<file path="config.mk">
export PLATFORM = asap7
export DESIGN_NAME = execute_stage_mc
export DESIGN_NICKNAME = d
export VERILOG_FILES = /design/src/rtl/execute_stage_mc_pkg.sv /design/src/rtl/execute_stage_mc_mul_iter.sv /design/src/rtl/execute_stage_mc.sv
export SDC_FILE = /design/constraint.sdc
export NUM_CORES = 1
export LEC_CHECK = 0
export ABC_AREA = 0
export BUFFER_PORTS_ARGS = -buffer_cell BUFx4_ASAP7_75t_R
export CAP_MARGIN = 10
export CORE_UTILIZATION = 65
export CORNER = TC
export DETAILED_ROUTE_END_ITERATION = 16
export HOLD_SLACK_MARGIN = 5.0
export PLACE_DENSITY = 0.87
export SETUP_SLACK_MARGIN = 10.0
export SLEW_MARGIN = 15
export SYNTH_ARGS = -nofsm -noshare
export SYNTH_HDL_FRONTEND = slang
export SYNTH_SLANG_ARGS = --single-unit
export TNS_END_PERCENT = 30
</file>
<file path="constraint.sdc">
# times in ps, capacitances in fF
create_clock -name clk -period 1440 [get_ports clk]
set_clock_uncertainty 10 [all_clocks]
set_input_delay 72 -clock clk [delete_from_list [all_inputs] [get_ports clk]]
set_output_delay 72 -clock clk [all_outputs]
set_load 2 [all_outputs]
</file>
<file path="src/rtl/execute_stage_mc_pkg.sv">
// exec_pkg: op encodings, FSM state encoding and branch helpers shared by the execute stage.
package exec_pkg;

    localparam int EXEC_OP_W = 5;

    localparam logic [EXEC_OP_W-1:0] OP_ADD  = 5'd0;
    localparam logic [EXEC_OP_W-1:0] OP_SUB  = 5'd1;
    localparam logic [EXEC_OP_W-1:0] OP_AND  = 5'd2;
    localparam logic [EXEC_OP_W-1:0] OP_OR   = 5'd3;
    localparam logic [EXEC_OP_W-1:0] OP_XOR  = 5'd4;
    localparam logic [EXEC_OP_W-1:0] OP_SLT  = 5'd5;
    localparam logic [EXEC_OP_W-1:0] OP_SLTU = 5'd6;
    localparam logic [EXEC_OP_W-1:0] OP_SLL  = 5'd7;
    localparam logic [EXEC_OP_W-1:0] OP_SRL  = 5'd8;
    localparam logic [EXEC_OP_W-1:0] OP_SRA  = 5'd9;
    localparam logic [EXEC_OP_W-1:0] OP_MUL  = 5'd10;
    localparam logic [EXEC_OP_W-1:0] OP_BEQ  = 5'd11;
    localparam logic [EXEC_OP_W-1:0] OP_BNE  = 5'd12;
    localparam logic [EXEC_OP_W-1:0] OP_BLT  = 5'd13;
    localparam logic [EXEC_OP_W-1:0] OP_BGE  = 5'd14;
    localparam logic [EXEC_OP_W-1:0] OP_JMP  = 5'd15;
    localparam logic [EXEC_OP_W-1:0] OP_LDST = 5'd16;

    localparam logic [0:0] ST_IDLE     = 1'b0;
    localparam logic [0:0] ST_MUL_BUSY = 1'b1;

    function automatic logic is_branch(input logic [EXEC_OP_W-1:0] op);
        return op inside {OP_BEQ, OP_BNE, OP_BLT, OP_BGE, OP_JMP};
    endfunction

    // eq/lt come from the datapath so this stays independent of XLEN
    function automatic logic br_taken(input logic [EXEC_OP_W-1:0] op, input logic eq, input logic lt);
        return (op == OP_BEQ && eq) || (op == OP_BNE && !eq) ||
               (op == OP_BLT && lt) || (op == OP_BGE && !lt) || (op == OP_JMP);
    endfunction

endpackage

</file>
<file path="src/rtl/execute_stage_mc_mul_iter.sv">
// exec_mul_iter: iterative shift-add multiplier retiring MUL_BPC multiplier bits per cycle.
// done_o and product_o are valid combinationally in the final iteration cycle.
module exec_mul_iter #(
    parameter int XLEN    = 32,
    parameter int MUL_BPC = 1
) (
    input  logic            clk,
    input  logic            rst_n,
    input  logic            start_i,
    input  logic            abort_i,
    input  logic [XLEN-1:0] op1_i,
    input  logic [XLEN-1:0] op2_i,
    output logic            done_o,
    output logic [XLEN-1:0] product_o
);

    localparam int N  = XLEN / MUL_BPC;
    localparam int CW = (N > 1) ? $clog2(N) : 1;

    logic            busy_q, busy_d;
    logic [CW-1:0]   cnt_q, cnt_d;
    logic [XLEN-1:0] mcand_q, mcand_d, mplier_q, mplier_d, acc_q, acc_d;
    logic [XLEN-1:0] partial;

    always_comb begin
        partial = '0;
        for (int j = 0; j < MUL_BPC; j++)
            partial = partial + (mplier_q[j] ? (mcand_q << j) : '0);
    end

    assign done_o    = busy_q && (cnt_q == CW'(N - 1));
    assign product_o = acc_q + partial;

    always_comb begin
        busy_d   = abort_i ? 1'b0 : start_i ? 1'b1 : done_o ? 1'b0 : busy_q;
        cnt_d    = start_i ? '0 : busy_q ? cnt_q + 1'b1 : cnt_q;
        mcand_d  = start_i ? op1_i : busy_q ? mcand_q << MUL_BPC : mcand_q;
        mplier_d = start_i ? op2_i : busy_q ? mplier_q >> MUL_BPC : mplier_q;
        acc_d    = start_i ? '0 : busy_q ? product_o : acc_q;
    end

    always_ff @(posedge clk or negedge rst_n) begin
        if (!rst_n) begin
            busy_q   <= 1'b0;
            cnt_q    <= '0;
            mcand_q  <= '0;
            mplier_q <= '0;
            acc_q    <= '0;
        end else begin
            busy_q   <= busy_d;
            cnt_q    <= cnt_d;
            mcand_q  <= mcand_d;
            mplier_q <= mplier_d;
            acc_q    <= acc_d;
        end
    end

endmodule

</file>
<file path="src/rtl/execute_stage_mc.sv">
// execute_stage_mc: registered execute stage with valid/ready on both sides, single-cycle ALU,
// branch resolve, effective address and an iterative multiplier sharing one output register.
module execute_stage_mc
    import exec_pkg::*;
#(
    parameter int XLEN    = 32,
    parameter int MUL_BPC = 1,
    parameter int OP_W    = 5
) (
    input  logic            clk,
    input  logic            rst_n,
    input  logic            flush_i,
    input  logic            in_valid_i,
    output logic            in_ready_o,
    input  logic [OP_W-1:0] in_op_i,
    input  logic [XLEN-1:0] in_pc_i,
    input  logic [XLEN-1:0] in_op1_i,
    input  logic [XLEN-1:0] in_op2_i,
    input  logic [XLEN-1:0] in_offset_i,
    output logic            out_valid_o,
    input  logic            out_ready_i,
    output logic [XLEN-1:0] out_result_o,
    output logic [XLEN-1:0] out_addr_o,
    output logic            out_branch_o
);

    localparam int SW = $clog2(XLEN);

    logic [EXEC_OP_W-1:0] op;
    logic [SW-1:0]        sh;
    logic                 eq, lt, ltu, br;
    logic [XLEN-1:0]      alu_res, ea;

    logic [0:0]      state_q, state_d;
    logic            valid_q, valid_d, branch_q, branch_d;
    logic [XLEN-1:0] result_q, result_d, addr_q, addr_d, mul_addr_q, mul_addr_d;
    logic            accept, is_mul, load_alu, load_mul, mul_done;
    logic [XLEN-1:0] mul_prod;

    assign op  = EXEC_OP_W'(in_op_i);
    assign sh  = in_op2_i[SW-1:0];
    assign eq  = in_op1_i == in_op2_i;
    assign lt  = $signed(in_op1_i) < $signed(in_op2_i);
    assign ltu = in_op1_i < in_op2_i;
    assign br  = br_taken(op, eq, lt);
    assign ea  = (is_branch(op) ? in_pc_i : in_op1_i) + in_offset_i;

    // branch and undefined ops fall to the zero default
    always_comb begin
        alu_res = '0;
        case (op)
            OP_ADD:  alu_res = in_op1_i + in_op2_i;
            OP_SUB:  alu_res = in_op1_i - in_op2_i;
            OP_AND:  alu_res = in_op1_i & in_op2_i;
            OP_OR:   alu_res = in_op1_i | in_op2_i;
            OP_XOR:  alu_res = in_op1_i ^ in_op2_i;
            OP_SLT:  alu_res = XLEN'(lt);
            OP_SLTU: alu_res = XLEN'(ltu);
            OP_SLL:  alu_res = in_op1_i << sh;
            OP_SRL:  alu_res = in_op1_i >> sh;
            OP_SRA:  alu_res = $unsigned($signed(in_op1_i) >>> sh);
            OP_LDST: alu_res = in_op2_i;
            default: alu_res = '0;
        endcase
    end

    assign in_ready_o = (state_q == ST_IDLE) && (!valid_q || out_ready_i) && !flush_i;
    assign accept     = in_valid_i && in_ready_o;
    assign is_mul     = op == OP_MUL;
    assign load_alu   = accept && !is_mul;
    assign load_mul   = (state_q == ST_MUL_BUSY) && mul_done && !flush_i;

    exec_mul_iter #(.XLEN(XLEN), .MUL_BPC(MUL_BPC)) u_mul (
        .clk      (clk),
        .rst_n    (rst_n),
        .start_i  (accept && is_mul),
        .abort_i  (flush_i),
        .op1_i    (in_op1_i),
        .op2_i    (in_op2_i),
        .done_o   (mul_done),
        .product_o(mul_prod)
    );

    always_comb begin
        state_d    = flush_i ? ST_IDLE : (accept && is_mul) ? ST_MUL_BUSY : load_mul ? ST_IDLE : state_q;
        valid_d    = flush_i ? 1'b0 : (load_alu || load_mul) ? 1'b1 : out_ready_i ? 1'b0 : valid_q;
        result_d   = load_alu ? alu_res : load_mul ? mul_prod : result_q;
        addr_d     = load_alu ? ea : load_mul ? mul_addr_q : addr_q;
        branch_d   = load_alu ? br : load_mul ? 1'b0 : branch_q;
        mul_addr_d = (accept && is_mul) ? ea : mul_addr_q;
    end

    always_ff @(posedge clk or negedge rst_n) begin
        if (!rst_n) begin
            state_q    <= ST_IDLE;
            valid_q    <= 1'b0;
            result_q   <= '0;
            addr_q     <= '0;
            branch_q   <= 1'b0;
            mul_addr_q <= '0;
        end else begin
            state_q    <= state_d;
            valid_q    <= valid_d;
            result_q   <= result_d;
            addr_q     <= addr_d;
            branch_q   <= branch_d;
            mul_addr_q <= mul_addr_d;
        end
    end

    assign out_valid_o  = valid_q;
    assign out_result_o = result_q;
    assign out_addr_o   = addr_q;
    assign out_branch_o = branch_q;

endmodule

</file>
## Word-level counts from Yosys, hierarchy flattened

Index checks and enable logic that the tools add are counted.

- Logic and storage cells: 98
- Input port bits: 138
- Flip-flop bits (word level): 201

- Add/subtract/negate cells: 5
- Bitwise operators: 4
- Equality and inequality tests: 18
- Reduce and logical (&&, ||, !) cells: 30
- Mux-type cells: 25
- Shift operators: 3
- $lt $le $gt $ge: 2

Operators with widths:

| operator | number |
|---|---|
| 32-bit 2-to-1 mux | 12 |
| 32-bit case mux with 11 select lines | 1 |
| 32-bit adder | 3 |
| 32-bit < comparator | 2 |
| 5-bit by 4-bit == test with 1-bit output, second input constant | 8 |
| 32-bit bitwise AND | 1 |
| 32-bit == test | 1 |
| 32-bit OR | 1 |
| 32-bit by 5-bit << shifter with 32-bit output | 1 |
| 32-bit by 5-bit right shift with 32-bit output | 1 |
| 32-bit by 5-bit >>> shifter with 32-bit output | 1 |
| 32-bit subtractor | 1 |
| 32-bit bitwise XOR | 1 |
| 5-bit by 3-bit == test with 1-bit output, second input constant | 4 |
| 1-bit logical AND | 12 |
| 5-bit by 2-bit == test with 1-bit output, second input constant | 2 |
| 5-bit == test, second input constant | 2 |
| 1-bit 2-to-1 mux | 10 |
| 5-bit 2-to-1 mux | 2 |
| 3-bit nonzero test | 3 |
| 1-bit logical OR | 6 |
| 5-bit by 1-bit adder with 5-bit output, second input constant | 1 |
| 5-bit by 1-bit == test with 1-bit output, second input constant | 1 |
| 1-bit zero test | 5 |
| 4 further kinds | 5 |

## Depth between registers and ports, before layout

Gate-level depths: netlist of run 1.

- Depth in word-level cells: 9
- Mapped depth: 18
- Depth with buffers taken out: 17

## Modules after synthesis

From an unflattened synthesis of run 1, not the netlist that was laid out.

- Cells, all modules: 3296
- Area, all modules: 391.152 um2

Modules (own cells, without submodules):

| module | area each (um2) | cells an instance | instances | sequential area each (um2) |
|---|---|---|---|---|
| execute_stage_mc | 266.377 | 2336 | 1 | 37.529 |
| exec_mul_iter | 124.776 | 960 | 1 | 38.666 |

## Worst setup path before layout of run 1

OpenSTA, ideal clock, no wires.

- Path kind: reg-to-reg
- Start point: register u_mul.mplier_q[0]
- End point: register u_mul.acc_q[30]
- Stages on the path, launching flop included: 19
- Setup time: 8.5 ps
- Path buffers: 5
- Slack: 778.0 ps
- Clock period less this slack: 662.0 ps
- Data required time: 1421.5 ps
- Arrival: 643.5 ps
- Cells stage by stage: DFFASRHQNx1 BUFx2 BUFx2 BUFx2 BUFx2 BUFx2 OR3x1 FAx1 INVx1 AO21x1 AO221x1 AOI211x1 OA31x2 AO211x2 OA211x2 AOI211x1 AO21x1 AO221x1 OA211x2

- Cells in the longest elaborated chain, start to end: 4

Ends and longest elaborated chain:

| element | RTL line | text |
|---|---|---|
| start: declaration | execute_stage_mc_mul_iter.sv:22 | `logic [XLEN-1:0] mcand_q, mcand_d, mplier_q, mplier_d, acc_q, acc_d;` |
| start signal: assignment | execute_stage_mc_mul_iter.sv:53 | `mplier_q <= mplier_d;` |
| 32-bit 2-to-1 mux | execute_stage_mc_mul_iter.sv:28 | `partial = partial + (mplier_q[j] ? (mcand_q << j) : '0);` |
| 32-bit adder | execute_stage_mc_mul_iter.sv:32 | `assign product_o = acc_q + partial;` |
| 32-bit 2-to-1 mux (2 in a row) | execute_stage_mc_mul_iter.sv:39 | `acc_d = start_i ? '0 : busy_q ? product_o : acc_q;` |
| end signal: assignment | execute_stage_mc_mul_iter.sv:48 | `acc_q <= '0;` |
| end signal: assignment | execute_stage_mc_mul_iter.sv:54 | `acc_q <= acc_d;` |
| end: declaration | execute_stage_mc_mul_iter.sv:22 |  |

No other way between the ends. The select of a mux whose other input is x is not followed.
A chain may end at the register's enable or synchronous reset.

## Worst setup path after layout of run 1

- Start point: register u_mul.mplier_q[0]
- End point: register result_q[25], in the netlist out_result_o[25]

- Cells in the longest elaborated chain, start to end: 4

Ends and longest elaborated chain:

| element | RTL line | text |
|---|---|---|
| 32-bit 2-to-1 mux | execute_stage_mc_mul_iter.sv:28 |  |
| 32-bit adder | execute_stage_mc_mul_iter.sv:32 |  |
| 32-bit 2-to-1 mux (2 in a row) | execute_stage_mc.sv:87 | `result_d = load_alu ? alu_res : load_mul ? mul_prod : result_q;` |
| end signal: assignment | execute_stage_mc.sv:104 | `result_q <= result_d;` |
| end: declaration | execute_stage_mc.sv:36 | `logic [XLEN-1:0] result_q, result_d, addr_q, addr_d, mul_addr_q, mul_addr_d;` |

No other way between the ends. The select of a mux whose other input is x is not followed.

==> results of run 1 <==
registers in the layout, summed over array words and instances, names as in the netlist:
name	cells
mul_addr_q	32
state_q	1
u_mul.cnt_q	5
u_mul.mcand_q	32
out_branch_o	1
out_valid_o	1
out_addr_o	32
out_result_o	32
u_mul.mplier_q	32
u_mul.acc_q	32
u_mul.busy_q	1
metal layers:
metal / up-vias / GRT usage / part of all wire
M1: 11354 / - / -
M6: 4 / 0.00251 / 0.0016
M3: 3430 / 0.384 / 0.48
M2: 17425 / 0.383 / 0.26
M7: - / 0.00258 / 0.0015
M4: 507 / 0.0683 / 0.18
M5: 12 / 0.0780 / 0.071
worst max-delay path, stage by stage (launching register included):
cell	delay, ps
DFFASRHQNx1_ASAP7_75t_R	55
BUFx3_ASAP7_75t_R	58
BUFx3_ASAP7_75t_R	105
AOI21x1_ASAP7_75t_R	26
OR3x1_ASAP7_75t_R	33
AO32x1_ASAP7_75t_R	35
AO32x1_ASAP7_75t_R	43
AO211x2_ASAP7_75t_R	34
AOI211x1_ASAP7_75t_R	19
AOI211x1_ASAP7_75t_R	25
OA22x2_ASAP7_75t_R	48
XNOR2x2_ASAP7_75t_R	34
AO21x1_ASAP7_75t_R	22
OA21x2_ASAP7_75t_R	23
cell type report:
cell class / instances / area, sq um / area share
Clock buffer: 18 / 4.72 / 0.0120
Clock inverter: 3 / 0.335 / 0.000849
Inverter: 249 / 10.9 / 0.0277
Multi-Input combinational cell: 2446 / 266 / 0.672
Sequential cell: 201 / 76.2 / 0.193
Tap cell: 176 / 5.13 / 0.0130
Tie cell: 201 / 8.79 / 0.0223
Timing Repair Buffer: 228 / 23.4 / 0.0591
placed cells by master (no fill, tap or decap), types with 9 or more instances in the layout:
| cell type | Yosys | final |
|---|---|---|
| AND2x2_ASAP7_75t_R | 223 | 223 |
| AND3x1_ASAP7_75t_R | 77 | 77 |
| AND4x1_ASAP7_75t_R | 50 | 50 |
| AO21x1_ASAP7_75t_R | 447 | 447 |
| AO221x1_ASAP7_75t_R | 66 | 66 |
| AO22x1_ASAP7_75t_R | 9 | 9 |
| AO31x2_ASAP7_75t_R | 16 | 16 |
| AO32x1_ASAP7_75t_R | 17 | 17 |
| AOI211x1_ASAP7_75t_R | 19 | 19 |
| AOI21x1_ASAP7_75t_R | 50 | 50 |
| BUFx16f_ASAP7_75t_R | 0 | 12 |
| BUFx3_ASAP7_75t_R | 6 | 18 |
| BUFx4_ASAP7_75t_R | 0 | 203 |
| DFFASRHQNx1_ASAP7_75t_R | 201 | 201 |
| INVx1_ASAP7_75t_R | 247 | 246 |
| MAJx2_ASAP7_75t_R | 106 | 106 |
| NAND2x1_ASAP7_75t_R | 211 | 211 |
| NOR2x1_ASAP7_75t_R | 163 | 163 |
| OA211x2_ASAP7_75t_R | 175 | 175 |
| OA21x2_ASAP7_75t_R | 166 | 166 |
| OA22x2_ASAP7_75t_R | 17 | 17 |
| OA31x2_ASAP7_75t_R | 14 | 14 |
| OAI21x1_ASAP7_75t_R | 38 | 38 |
| OAI22x1_ASAP7_75t_R | 64 | 64 |
| OR2x2_ASAP7_75t_R | 87 | 87 |
| OR3x1_ASAP7_75t_R | 118 | 118 |
| OR4x1_ASAP7_75t_R | 29 | 29 |
| OR5x1_ASAP7_75t_R | 16 | 16 |
| TIEHIx1_ASAP7_75t_R | 1 | 201 |
| XNOR2x2_ASAP7_75t_R | 113 | 113 |
| XOR2x2_ASAP7_75t_R | 80 | 80 |
power by group:
| group | internal (uW) | leakage (uW) | switching [uW] | total, uW |
|---|---|---|---|---|
| registers | 202 | 0.0344 | 55.8 | 258 |
| logic | 246 | 0.261 | 231 | 477 |
| clock network | 70.0 | 0.00773 | 63.8 | 134 |
| total | 518 | 0.303 | 351 | 869 |
cell usage after synthesis (7+ instances only):
| master | number | area share |
|---|---|---|
| AO21x1_ASAP7_75t_R | 447 | 0.10 |
| BUFx2_ASAP7_75t_R | 254 | 0.050 |
| INVx1_ASAP7_75t_R | 247 | 0.029 |
| AND2x2_ASAP7_75t_R | 223 | 0.052 |
| NAND2x1_ASAP7_75t_R | 211 | 0.050 |
| DFFASRHQNx1_ASAP7_75t_R | 201 | 0.20 |
| OA211x2_ASAP7_75t_R | 175 | 0.055 |
| OA21x2_ASAP7_75t_R | 166 | 0.045 |
| NOR2x1_ASAP7_75t_R | 163 | 0.038 |
| OR3x1_ASAP7_75t_R | 118 | 0.028 |
| XNOR2x2_ASAP7_75t_R | 113 | 0.049 |
| MAJx2_ASAP7_75t_R | 106 | 0.037 |
| OR2x2_ASAP7_75t_R | 87 | 0.020 |
| XOR2x2_ASAP7_75t_R | 80 | 0.034 |
| AND3x1_ASAP7_75t_R | 77 | 0.018 |
| AO221x1_ASAP7_75t_R | 66 | 0.026 |
| OAI22x1_ASAP7_75t_R | 64 | 0.025 |
| AND4x1_ASAP7_75t_R | 50 | 0.014 |
| AOI21x1_ASAP7_75t_R | 50 | 0.016 |
| OAI21x1_ASAP7_75t_R | 38 | 0.012 |
| OR4x1_ASAP7_75t_R | 29 | 0.0079 |
| AOI211x1_ASAP7_75t_R | 19 | 0.0089 |
| AO32x1_ASAP7_75t_R | 17 | 0.0053 |
| OA22x2_ASAP7_75t_R | 17 | 0.0066 |
| AO31x2_ASAP7_75t_R | 16 | 0.010 |
| OR5x1_ASAP7_75t_R | 16 | 0.0050 |
| OA31x2_ASAP7_75t_R | 14 | 0.0082 |
| AO22x1_ASAP7_75t_R | 9 | 0.0032 |
| AND5x1_ASAP7_75t_R | 8 | 0.0025 |
| AO211x2_ASAP7_75t_R | 8 | 0.0050 |
| AO21x2_ASAP7_75t_R | 7 | 0.0019 |
| AOI22x1_ASAP7_75t_R | 7 | 0.0027 |
| NAND3x1_ASAP7_75t_R | 7 | 0.0030 |
what timing repair did:
item / in CTS / in global routing
endpoints found under the hold margin: 21 / 26
hold buffers: 1 / 2
setup buffers: 0 / 0
cells by family after synthesis:
group / Yosys count / synth area share
buffers and inverters: 516 / 0.0830
adder cells (fa/ha/maj): 110 / 0.0395
flip-flops: 201 / 0.204
XOR/XNOR: 198 / 0.0854
AND/OR/NAND/NOR: 996 / 0.241
AO/OA/AOI/OAI: 1142 / 0.346
other: 1 / 0.000117
worst max path at each step:
| stage | start | end | depth (start not counted) |
|---|---|---|---|
| after floorplan | u_mul.mplier_q[0]$_DFFE_PN0P_ | u_mul.acc_q[30]$_DFFE_PN0P_ | 18 |
| after global placement | in_op2_i[3] | out_result_o[0]$_DFFE_PN0P_ | 18 |
| after detailed placement | in_op2_i[3] | out_result_o[0]$_DFFE_PN0P_ | 18 |
| after CTS | u_mul.mplier_q[0]$_DFFE_PN0P_ | u_mul.acc_q[30]$_DFFE_PN0P_ | 13 |
| after global routing | u_mul.mplier_q[0]$_DFFE_PN0P_ | u_mul.acc_q[30]$_DFFE_PN0P_ | 13 |
| final | u_mul.mplier_q[0]$_DFFE_PN0P_ | out_result_o[25]$_DFFE_PN0P_ | 13 |
metrics by stage:
step	setup slack (ps)	instance area, sq um	hold WS (ps)	cells	power [uW]
2_1_floorplan	778	381	40.8	3364	652
3_3_place_gp	767	389	47.2	3497	720
3_5_place_dp	765	389	47.5	3497	728
4_1_cts	832	394	5.91	3519	860
5_1_grt	803	395	8.25	3522	890
6_report	810	395	9.99	3522	869
==> results.json, run 1 <==
{
  "htree_levels": 1,
  "criticalPathCategory": "reg -> reg",
  "wirelength_um": 11000,
  "tightestPinTransition_ps": 274,
  "drt_drc_violations_left": 0,
  "ys_seq_area_frac": 0.204,
  "vdd.ir_drop.worst_mv": 1.01,
  "route.detailed.wl_per_inst_um": 3.11,
  "gp_congestion": 0.757,
  "timing.rr.start": "u_mul.mplier_q[0]$_DFFE_PN0P_",
  "via_count_of_the_first_global_routing_pass": 28451,
  "final.period_utilization": 0.437,
  "hpwlAfterDp_um": 8220,
  "max_cap_violations": 0,
  "floorplan_die_height_um": 25.9,
  "synth-warning-count": 1,
  "globalRouteOverflowTotal": 0,
  "die-area_sq_um": 673,
  "dominantRegCellSynth": "DFFASRHQNx1_ASAP7_75t_R",
  "violation_count_after_the_first_detailed_routing_iteration": 1202,
  "reg2reg_setup_slack_ps": 810,
  "crit_path_end_kind": "register",
  "route.antenna.remaining_nets": 0,
  "placeableCoreArea_sq_um": 567,
  "min_delay_path_depth": 2,
  "worst-path-max-fanout": 63,
  "cellPowerDensity_nw_per_um2": 2200,
  "grt_max_degree": 132,
  "die-width_um": 25.9,
  "period_needed_ps": 630,
  "detailroute.wirelength.m4_um": 1960,
  "m3RoutedLength_um": 5280,
  "power.static_leakage_uw": 0.303,
  "final_tns_setup_ps": 0,
  "grt.total_usage": 0.187,
  "dr_total_vias": 32732,
  "clk_pin_slew_worst_paths_ps": 20,
  "detail_route.first_pass.iterations": 5,
  "hold_path.class": "in -> reg",
  "synth.ff_latch_count": 201,
  "cts_root_buffer": "BUFx8_ASAP7_75t_R",
  "nNetsFinal": 3483,
  "core.rowCount": 88,
  "num_antenna_cells": 0,
  "worst_ep_required_time_ps": 1494,
  "post_synth_inst_count": 3164,
  "max_freq_mhz": 1590,
  "initial_utilization": 0.657,
  "startpoint_type": "register",
  "clock_tree.buffer_depth": 3,
  "worst_skew_pair_latency_ps": 86,
  "setup_violations": 0,
  "drive_above_1_share": 0.383,
  "fill_cells": 2934,
  "cts_num_sinks": 201,
  "place.port_buffers": 204,
  "cts_resized": 0,
  "m2_length_um": 2900,
  "worst_hold_path.endpoint": "u_mul.mplier_q[13]$_DFFE_PN0P_",
  "top_level_ports": 205,
  "tritoncts": "done",
  "syn-cell-area_sq_um": 373,
  "postLayoutCoreUtil": 0.697,
  "run_status": "finished, final reports clean",
  "timing_hold_violations_final": 0,
  "cts-buffers-inserted": 14,
  "synthesis.area_per_instance_sq_um": 0.118,
  "flow.area_growth_from_synthesis_pct": 5.98,
  "max-slew-margin-rel": 0.144,
  "reg2reg_depth": 13,
  "grt_first_pass_wirelength_um": 15900,
  "cp.arrival_ps": 684,
  "viasPerCell": 9.29,
  "worst_hold_startpoint": "in_op2_i[13]",
  "ys_async_sr_fraction": 1.00,
  "report.final.slew_viol_count": 0,
  "worstReg2RegEnd": "out_result_o[25]$_DFFE_PN0P_",
  "rsz0062_at_grt": "false",
  "yosys.cell_types.count": 51
}
No activity file was read; power rests on OpenSTA's default activity.
==> run 2: changes to the inputs <==
--- a/config.mk
+++ b/config.mk
@@ -8,11 +8,11 @@
 export ABC_AREA = 0
 export BUFFER_PORTS_ARGS = -buffer_cell BUFx4_ASAP7_75t_R
 export CAP_MARGIN = 10
-export CORE_UTILIZATION = 65
+export CORE_UTILIZATION = 56
 export CORNER = TC
 export DETAILED_ROUTE_END_ITERATION = 16
 export HOLD_SLACK_MARGIN = 5.0
-export PLACE_DENSITY = 0.87
+export PLACE_DENSITY = 0.8
 export SETUP_SLACK_MARGIN = 10.0
 export SLEW_MARGIN = 15
 export SYNTH_ARGS = -nofsm -noshare
==> constraint.sdc (replaced) <==
# times in ps, capacitances in fF
create_clock -name clk -period 510 [get_ports clk]
set_clock_uncertainty 10 [all_clocks]
set_input_delay 25.5 -clock clk [delete_from_list [all_inputs] [get_ports clk]]
set_output_delay 25.5 -clock clk [all_outputs]
set_load 2 [all_outputs]
==> run 2 against run 1 <==
Against the previous run:
- register-to-register slack worse by 800 ps
- cell count increased by 11%
- global-route usage shrank 1.0 points
- critical path depth rose by 1
- clock power grew to 2.8 times the previous value
- wire length is 8.2% higher
- total power grew to 3.0 times the previous value
- first-iteration DRC count shrank 2.6%
- design area is 7.7% higher
- sequential share of layout area decreased by 1.4 points
- maximum frequency is 25% higher
- sequential power rose to 2.8 times the previous value
==> results.json, run 2 (synthesis gave the netlist of run 1 again) <==
{
  "tightestPinTransition_ps": 208,
  "die-area_sq_um": 773,
  "final.period_utilization": 0.985,
  "cts_root_buffer": "BUFx8_ASAP7_75t_R",
  "clock_tree.buffer_depth": 3,
  "cellPowerDensity_nw_per_um2": 6040,
  "place.detailed.instances": 3754,
  "period_needed_ps": 502,
  "max_cap_violations": 0,
  "flow.area_growth_from_synthesis_pct": 14.2,
  "max-slew-margin-rel": 0.351,
  "vdd.ir_drop.worst_mv": 3.43,
  "worst_ep_required_time_ps": 575,
  "rsz0062_at_grt": "true",
  "hpwlAfterDp_um": 9170,
  "drt_drc_violations_left": 0,
  "m3RoutedLength_um": 5700,
  "setup_violations": 0,
  "route.antenna.remaining_nets": 0,
  "finish.instance_area_sq_um": 426,
  "dr_total_vias": 34361,
  "m2_length_um": 3250,
  "floorplan_die_height_um": 27.8,
  "grt.total_usage": 0.177,
  "reg2reg_depth": 14,
  "viasPerCell": 8.81,
  "htree_levels": 1,
  "finish.cell_count_without_fillers": 3900,
  "max_freq_mhz": 1990,
  "critical_path_cell_count": 14,
  "timing_hold_violations_final": 0,
  "report.final.slew_viol_count": 0,
  "initial_utilization": 0.564,
  "run_status": "finished, final reports clean",
  "worst_skew_pair_latency_ps": 85,
  "top_level_ports": 205,
  "route.detailed.wl_per_inst_um": 3.04,
  "cp.arrival_ps": 567,
  "cp_cell_sequence": "BUFx3 > OR2x2 > FAx1 > INVx1 > AO21x1 > AO221x1 > AOI211x1 > OA31x2 > AO211x2 > OA211x2 > AOI211x1 > AO21x1 > AO221x1 > OA211x2",
  "clk_pin_slew_worst_paths_ps": 20,
  "die-width_um": 27.8,
  "core.rowCount": 95,
  "detail_route.first_pass.iterations": 4,
  "nNetsFinal": 3800,
  "grt_max_degree": 81,
  "fin_hold_ws_ps": 5.29,
  "delay_of_the_slowest_cell_on_the_worst_path_ps": 61,
  "hold_path.class": "in -> reg",
  "drive_above_1_share": 0.437,
  "timing.critical_path.slowest_stage_cell": "DFFASRHQNx1_ASAP7_75t_R",
  "placed_cell_area_sq_um": 410,
  "power.static_leakage_uw": 0.341,
  "placeableCoreArea_sq_um": 661,
  "gp_congestion": 0.726,
  "mostFrequentLayoutCell": "AO21x1_ASAP7_75t_R",
  "detailroute.wirelength.m4_um": 2030,
  "cts_num_sinks": 201,
  "fill_cells": 3478,
  "globalRouteOverflowTotal": 0,
  "critical_path_buffers_and_inverters": 2,
  "wirelength_um": 11900,
  "crit_family": "compound AO/OA/AOI/OAI gates",
  "min_delay_path_depth": 4,
  "grt_first_pass_wirelength_um": 17100,
  "violation_count_after_the_first_detailed_routing_iteration": 1171,
  "final_cell_mix": "AO21x1_ASAP7_75t_R, INVx1_ASAP7_75t_R, AND2x2_ASAP7_75t_R",
  "num_antenna_cells": 0,
  "crit_path_end_kind": "register",
  "cts-buffers-inserted": 14,
  "top_signal_layer_used": "M7",
  "criticalPathCategory": "reg -> reg",
  "place.port_buffers": 204,
  "startpoint_type": "register",
  "tritoncts": "done",
  "worst-path-max-fanout": 4,
  "via_count_of_the_first_global_routing_pass": 29992
}
run 2: changes by cell type in the layout (fill, tap and decap cells not counted), moves of 2 or more:
cell and delta:
INVx1_ASAP7_75t_R -2, BUFx2_ASAP7_75t_R +108, AND3x1_ASAP7_75t_R -2, BUFx12f_ASAP7_75t_R +5, AND3x2_ASAP7_75t_R +2, BUFx6f_ASAP7_75t_R +24
INVx6_ASAP7_75t_R -2, BUFx4f_ASAP7_75t_R +6, BUFx3_ASAP7_75t_R +173, INVx2_ASAP7_75t_R +2
run 2: path summary, 6_finish.rpt:
path                                               start                            end  slack (ps)
min reg2reg                  out_result_o[0]$_DFFE_PN0P_    out_result_o[0]$_DFFE_PN0P_          49
min                                         in_op1_i[19]  u_mul.mcand_q[19]$_DFFE_PN0P_           5
max                        u_mul.mplier_q[0]$_DFFE_PN0P_    u_mul.acc_q[30]$_DFFE_PN0P_           8
max in group asynchronous                          rst_n    u_mul.acc_q[28]$_DFFE_PN0P_         393
max reg2reg                u_mul.mplier_q[0]$_DFFE_PN0P_    u_mul.acc_q[30]$_DFFE_PN0P_           8
min in group asynchronous                          rst_n  u_mul.mcand_q[27]$_DFFE_PN0P_           8
run 2: per-stage QoR:
step	total power (uW)	utilization	worst slack, ps	setup TNS (ps)
2_1_floorplan	1850	-	-61.8	-625
3_3_place_gp	2110	0.620	-47.6	-144
3_5_place_dp	2130	0.620	-45.7	-172
4_1_cts	2520	0.641	10.0	0
5_1_grt	2630	0.644	-4.50	-7.04
6_report	2570	0.644	7.52	0
run 2: per-layer routing:
layer / up-vias / track usage
M4: 641 / 0.0634
M1: 11987 / -
M2: 18136 / 0.368
M7: - / 0.00312
M5: 38 / 0.0680
M3: 3553 / 0.364
M6: 6 / 0.00121
run 2: report_power, final:
part / internal [uW] / total, uW / switching [uW]
registers: 572 / 714 / 142
logic: 784 / 1480 / 698
clock network: 201 / 373 / 172
run 2: repair_timing:
item,CTS,global route
gates resized for setup,0,22
hold buffers,110,1
setup buffers,2,13
setup endpoints to repair,4,11
endpoints found under the hold margin,104,1
pin swaps,2,18
run 2: worst reg2reg max path, stage delays in order, from the launching register on:
cell and delay, ps:
DFFASRHQNx1_ASAP7_75t_R 61, BUFx3_ASAP7_75t_R 29, OR2x2_ASAP7_75t_R 27, FAx1_ASAP7_75t_R 28, INVx1_ASAP7_75t_R 26, AO21x1_ASAP7_75t_R 25
AO221x1_ASAP7_75t_R 37, AOI211x1_ASAP7_75t_R 28, OA31x2_ASAP7_75t_R 43, AO211x2_ASAP7_75t_R 39, OA211x2_ASAP7_75t_R 30, AOI211x1_ASAP7_75t_R 18
AO21x1_ASAP7_75t_R 30, AO221x1_ASAP7_75t_R 31, OA211x2_ASAP7_75t_R 33
run 2: cell type report:
type / instances / area [sq um] / area share
multi-input combinational: 2446 / 266 / 0.624
sequential: 201 / 76.2 / 0.179
timing repair buffer: 545 / 51.7 / 0.122
inverter: 249 / 11.0 / 0.0258
tie: 201 / 8.79 / 0.0207
tap: 238 / 6.94 / 0.0163
clock buffer: 18 / 4.83 / 0.0113
clock inverter: 2 / 0.437 / 0.00103
==> run 3: changes to the inputs <==
--- a/config.mk
+++ b/config.mk
@@ -8,11 +8,11 @@
 export ABC_AREA = 0
 export BUFFER_PORTS_ARGS = -buffer_cell BUFx4_ASAP7_75t_R
 export CAP_MARGIN = 10
-export CORE_UTILIZATION = 56
+export CORE_UTILIZATION = 65
 export CORNER = TC
 export DETAILED_ROUTE_END_ITERATION = 16
 export HOLD_SLACK_MARGIN = 5.0
-export PLACE_DENSITY = 0.8
+export PLACE_DENSITY = 0.87
 export SETUP_SLACK_MARGIN = 10.0
 export SLEW_MARGIN = 15
 export SYNTH_ARGS = -nofsm -noshare
==> constraint.sdc (replaced) <==
# times in ps, capacitances in fF
create_clock -name clk -period 581 [get_ports clk]
set_clock_uncertainty 10 [all_clocks]
set_input_delay 29.05 -clock clk [delete_from_list [all_inputs] [get_ports clk]]
set_output_delay 29.05 -clock clk [all_outputs]
set_load 2 [all_outputs]
==> run 3 against run 2 <==
Against the previous run:
- worst setup slack improved by 32 ps
- critical path type unchanged
- sequential share of layout area is 0.69 points higher
- hold slack better by 1.1 ps
- highest routed layer unchanged
- cell count fell by 5.1%
- sequential power down 9.9%
- maximum frequency down 7.2%
- die area fell by 13%
- global-route usage is 2.1 points higher
- sequential cell count stayed put
- design area shrank 3.7%
==> results.json, run 3 (synthesis gave the netlist of run 1 again) <==
{
  "die-area_sq_um": 673,
  "violation_count_after_the_first_detailed_routing_iteration": 1174,
  "pwr-share-seq": 0.292,
  "fin_hold_ws_ps": 6.41,
  "tightestPinTransition_ps": 254,
  "grt_busiest_layer": "M3",
  "cts_setup_buffers": 0,
  "htree_levels": 1,
  "worstSetupStartpoint": "u_mul.mplier_q[0]$_DFFE_PN0P_",
  "cts_num_sinks": 201,
  "clock_tree.buffer_depth": 3,
  "grt_use_m3": 0.398,
  "final_tns_setup_ps": 0,
  "finish.cell_count_without_fillers": 3701,
  "run_status": "finished, final reports clean",
  "power.static_leakage_uw": 0.320,
  "grt_util_m4": 0.0757,
  "place.port_buffers": 204,
  "flow.area_growth_from_synthesis_pct": 9.92,
  "floorplan_die_height_um": 25.9,
  "gp_congestion": 0.743,
  "detail_route.first_pass.iterations": 6,
  "criticalPathCategory": "reg -> reg",
  "finish.instance_area_sq_um": 410,
  "final_cell_mix": "AO21x1_ASAP7_75t_R, INVx1_ASAP7_75t_R, AND2x2_ASAP7_75t_R",
  "vdd.ir_drop.worst_mv": 2.78,
  "cellPowerDensity_nw_per_um2": 5370,
  "timing_hold_violations_final": 0,
  "hold_path.class": "in -> reg",
  "route.antenna.remaining_nets": 0,
  "report.final.slew_viol_count": 0,
  "max-slew-margin-rel": 0.207,
  "m3RoutedLength_um": 5470,
  "worst-path-max-fanout": 11,
  "num_antenna_cells": 0,
  "max_cap_violations": 0,
  "crit_path_end_kind": "register",
  "cts_root_buffer": "BUFx8_ASAP7_75t_R",
  "via_count_of_the_first_global_routing_pass": 29529,
  "core.rowCount": 88,
  "grt_max_degree": 109,
  "wirelength_um": 11600,
  "dr_total_vias": 33750,
  "grt.total_usage": 0.198,
  "top_level_ports": 205,
  "globalRouteOverflowTotal": 0,
  "comb_power_share": 0.555,
  "route.detailed.wl_per_inst_um": 3.13,
  "worst_hold_startpoint": "flush_i",
  "power.net_switching_uw": 888,
  "viasPerCell": 9.12,
  "period_needed_ps": 542,
  "clock_power_share": 0.153,
  "detailroute.wirelength.m4_um": 2100,
  "worst_ep_required_time_ps": 648,
  "m2_length_um": 2940,
  "power_report.internal_total_uw": 1310,
  "drive_above_1_share": 0.414,
  "hpwlAfterDp_um": 8860,
  "fill_cells": 2844,
  "cts-buffers-inserted": 14,
  "die-width_um": 25.9,
  "startpoint_type": "register",
  "place.detailed.instances": 3557,
  "worst_skew_pair_latency_ps": 85,
  "timing.rr.start": "u_mul.mplier_q[0]$_DFFE_PN0P_",
  "max_freq_mhz": 1850,
  "cp.arrival_ps": 608,
  "grt_first_pass_wirelength_um": 16700,
  "rsz0062_at_grt": "false",
  "initial_utilization": 0.657,
  "nNetsFinal": 3660,
  "clk_pin_slew_worst_paths_ps": 20,
  "placeableCoreArea_sq_um": 567,
  "drt_drc_violations_left": 0,
  "setup_violations": 0,
  "placed_cell_area_sq_um": 395,
  "final.period_utilization": 0.932,
  "power_switching_share": 0.404,
  "tritoncts": "done",
  "gr-usage-m2": 0.396,
  "mostFrequentLayoutCell": "AO21x1_ASAP7_75t_R"
}
==> run 3: path summary, 6_finish.rpt <==
kind	to	slack, ps	cells after the start
worst max register to register	u_mul.acc_q[30]$_DFFE_PN0P_	39	13
min in group asynchronous	u_mul.mcand_q[6]$_DFFE_PN0P_	16	5
worst max-delay path	u_mul.acc_q[30]$_DFFE_PN0P_	39	13
max in group asynchronous	u_mul.acc_q[19]$_DFFE_PN0P_	450	5
worst min-delay path	state_q$_DFFE_PN0P_	6	5
worst min register to register	out_result_o[5]$_DFFE_PN0P_	46	1
==> run 3: cell type report <==
type	instances	area, sq um	share of cell area
tie	201	8.79	0.0215
clock inverter	7	0.933	0.00228
inverter	249	10.9	0.0267
timing repair buffer	405	37.6	0.0917
sequential	201	76.2	0.186
clock buffer	16	4.58	0.0112
tap	176	5.13	0.0125
multi-input combinational	2446	266	0.648
==> run 3: metrics by stage <==
stage          setup slack, ps  utilization  power, uW
2_1_floorplan             8.46            -       1630
3_3_place_gp              9.72        0.697       1810
3_5_place_dp              8.66        0.697       1830
4_1_cts                   49.1        0.722       2180
5_1_grt                   30.7        0.722       2250
6_report                  39.3        0.722       2200
==> run 3: repair_timing <==
action,CTS,global route
gates resized for setup,0,0
endpoints found under the hold margin,118,5
hold buffers,118,3
==> run 3: power by group through the flow <==
stage | combinational [uW] | sequential (uW) | clock, uW
2_1_floorplan | 1040 | 585 | 0
3_3_place_gp | 1170 | 644 | 0
3_5_place_dp | 1180 | 648 | 0
4_1_cts | 1200 | 641 | 335
5_1_grt | 1260 | 650 | 348
6_report | 1220 | 643 | 336
==> run 3: layer usage <==
layer,share of wire,vias to the layer above
M1,-,11709
M2,0.25,17639
M3,0.47,3700
M4,0.18,652
M5,0.082,42
M6,0.0060,8
M7,0.0034,-
==> run 3: critical path, cell delays in order (launching register included) <==
cell,delay [ps]
DFFASRHQNx1_ASAP7_75t_R,95
OR3x1_ASAP7_75t_R,51
FAx1_ASAP7_75t_R,35
INVx1_ASAP7_75t_R,27
AO21x1_ASAP7_75t_R,26
AO221x1_ASAP7_75t_R,37
AOI211x1_ASAP7_75t_R,30
OA31x2_ASAP7_75t_R,43
AO211x2_ASAP7_75t_R,34
OA211x2_ASAP7_75t_R,29
AOI211x1_ASAP7_75t_R,19
AO21x1_ASAP7_75t_R,30
AO221x1_ASAP7_75t_R,32
OA211x2_ASAP7_75t_R,32
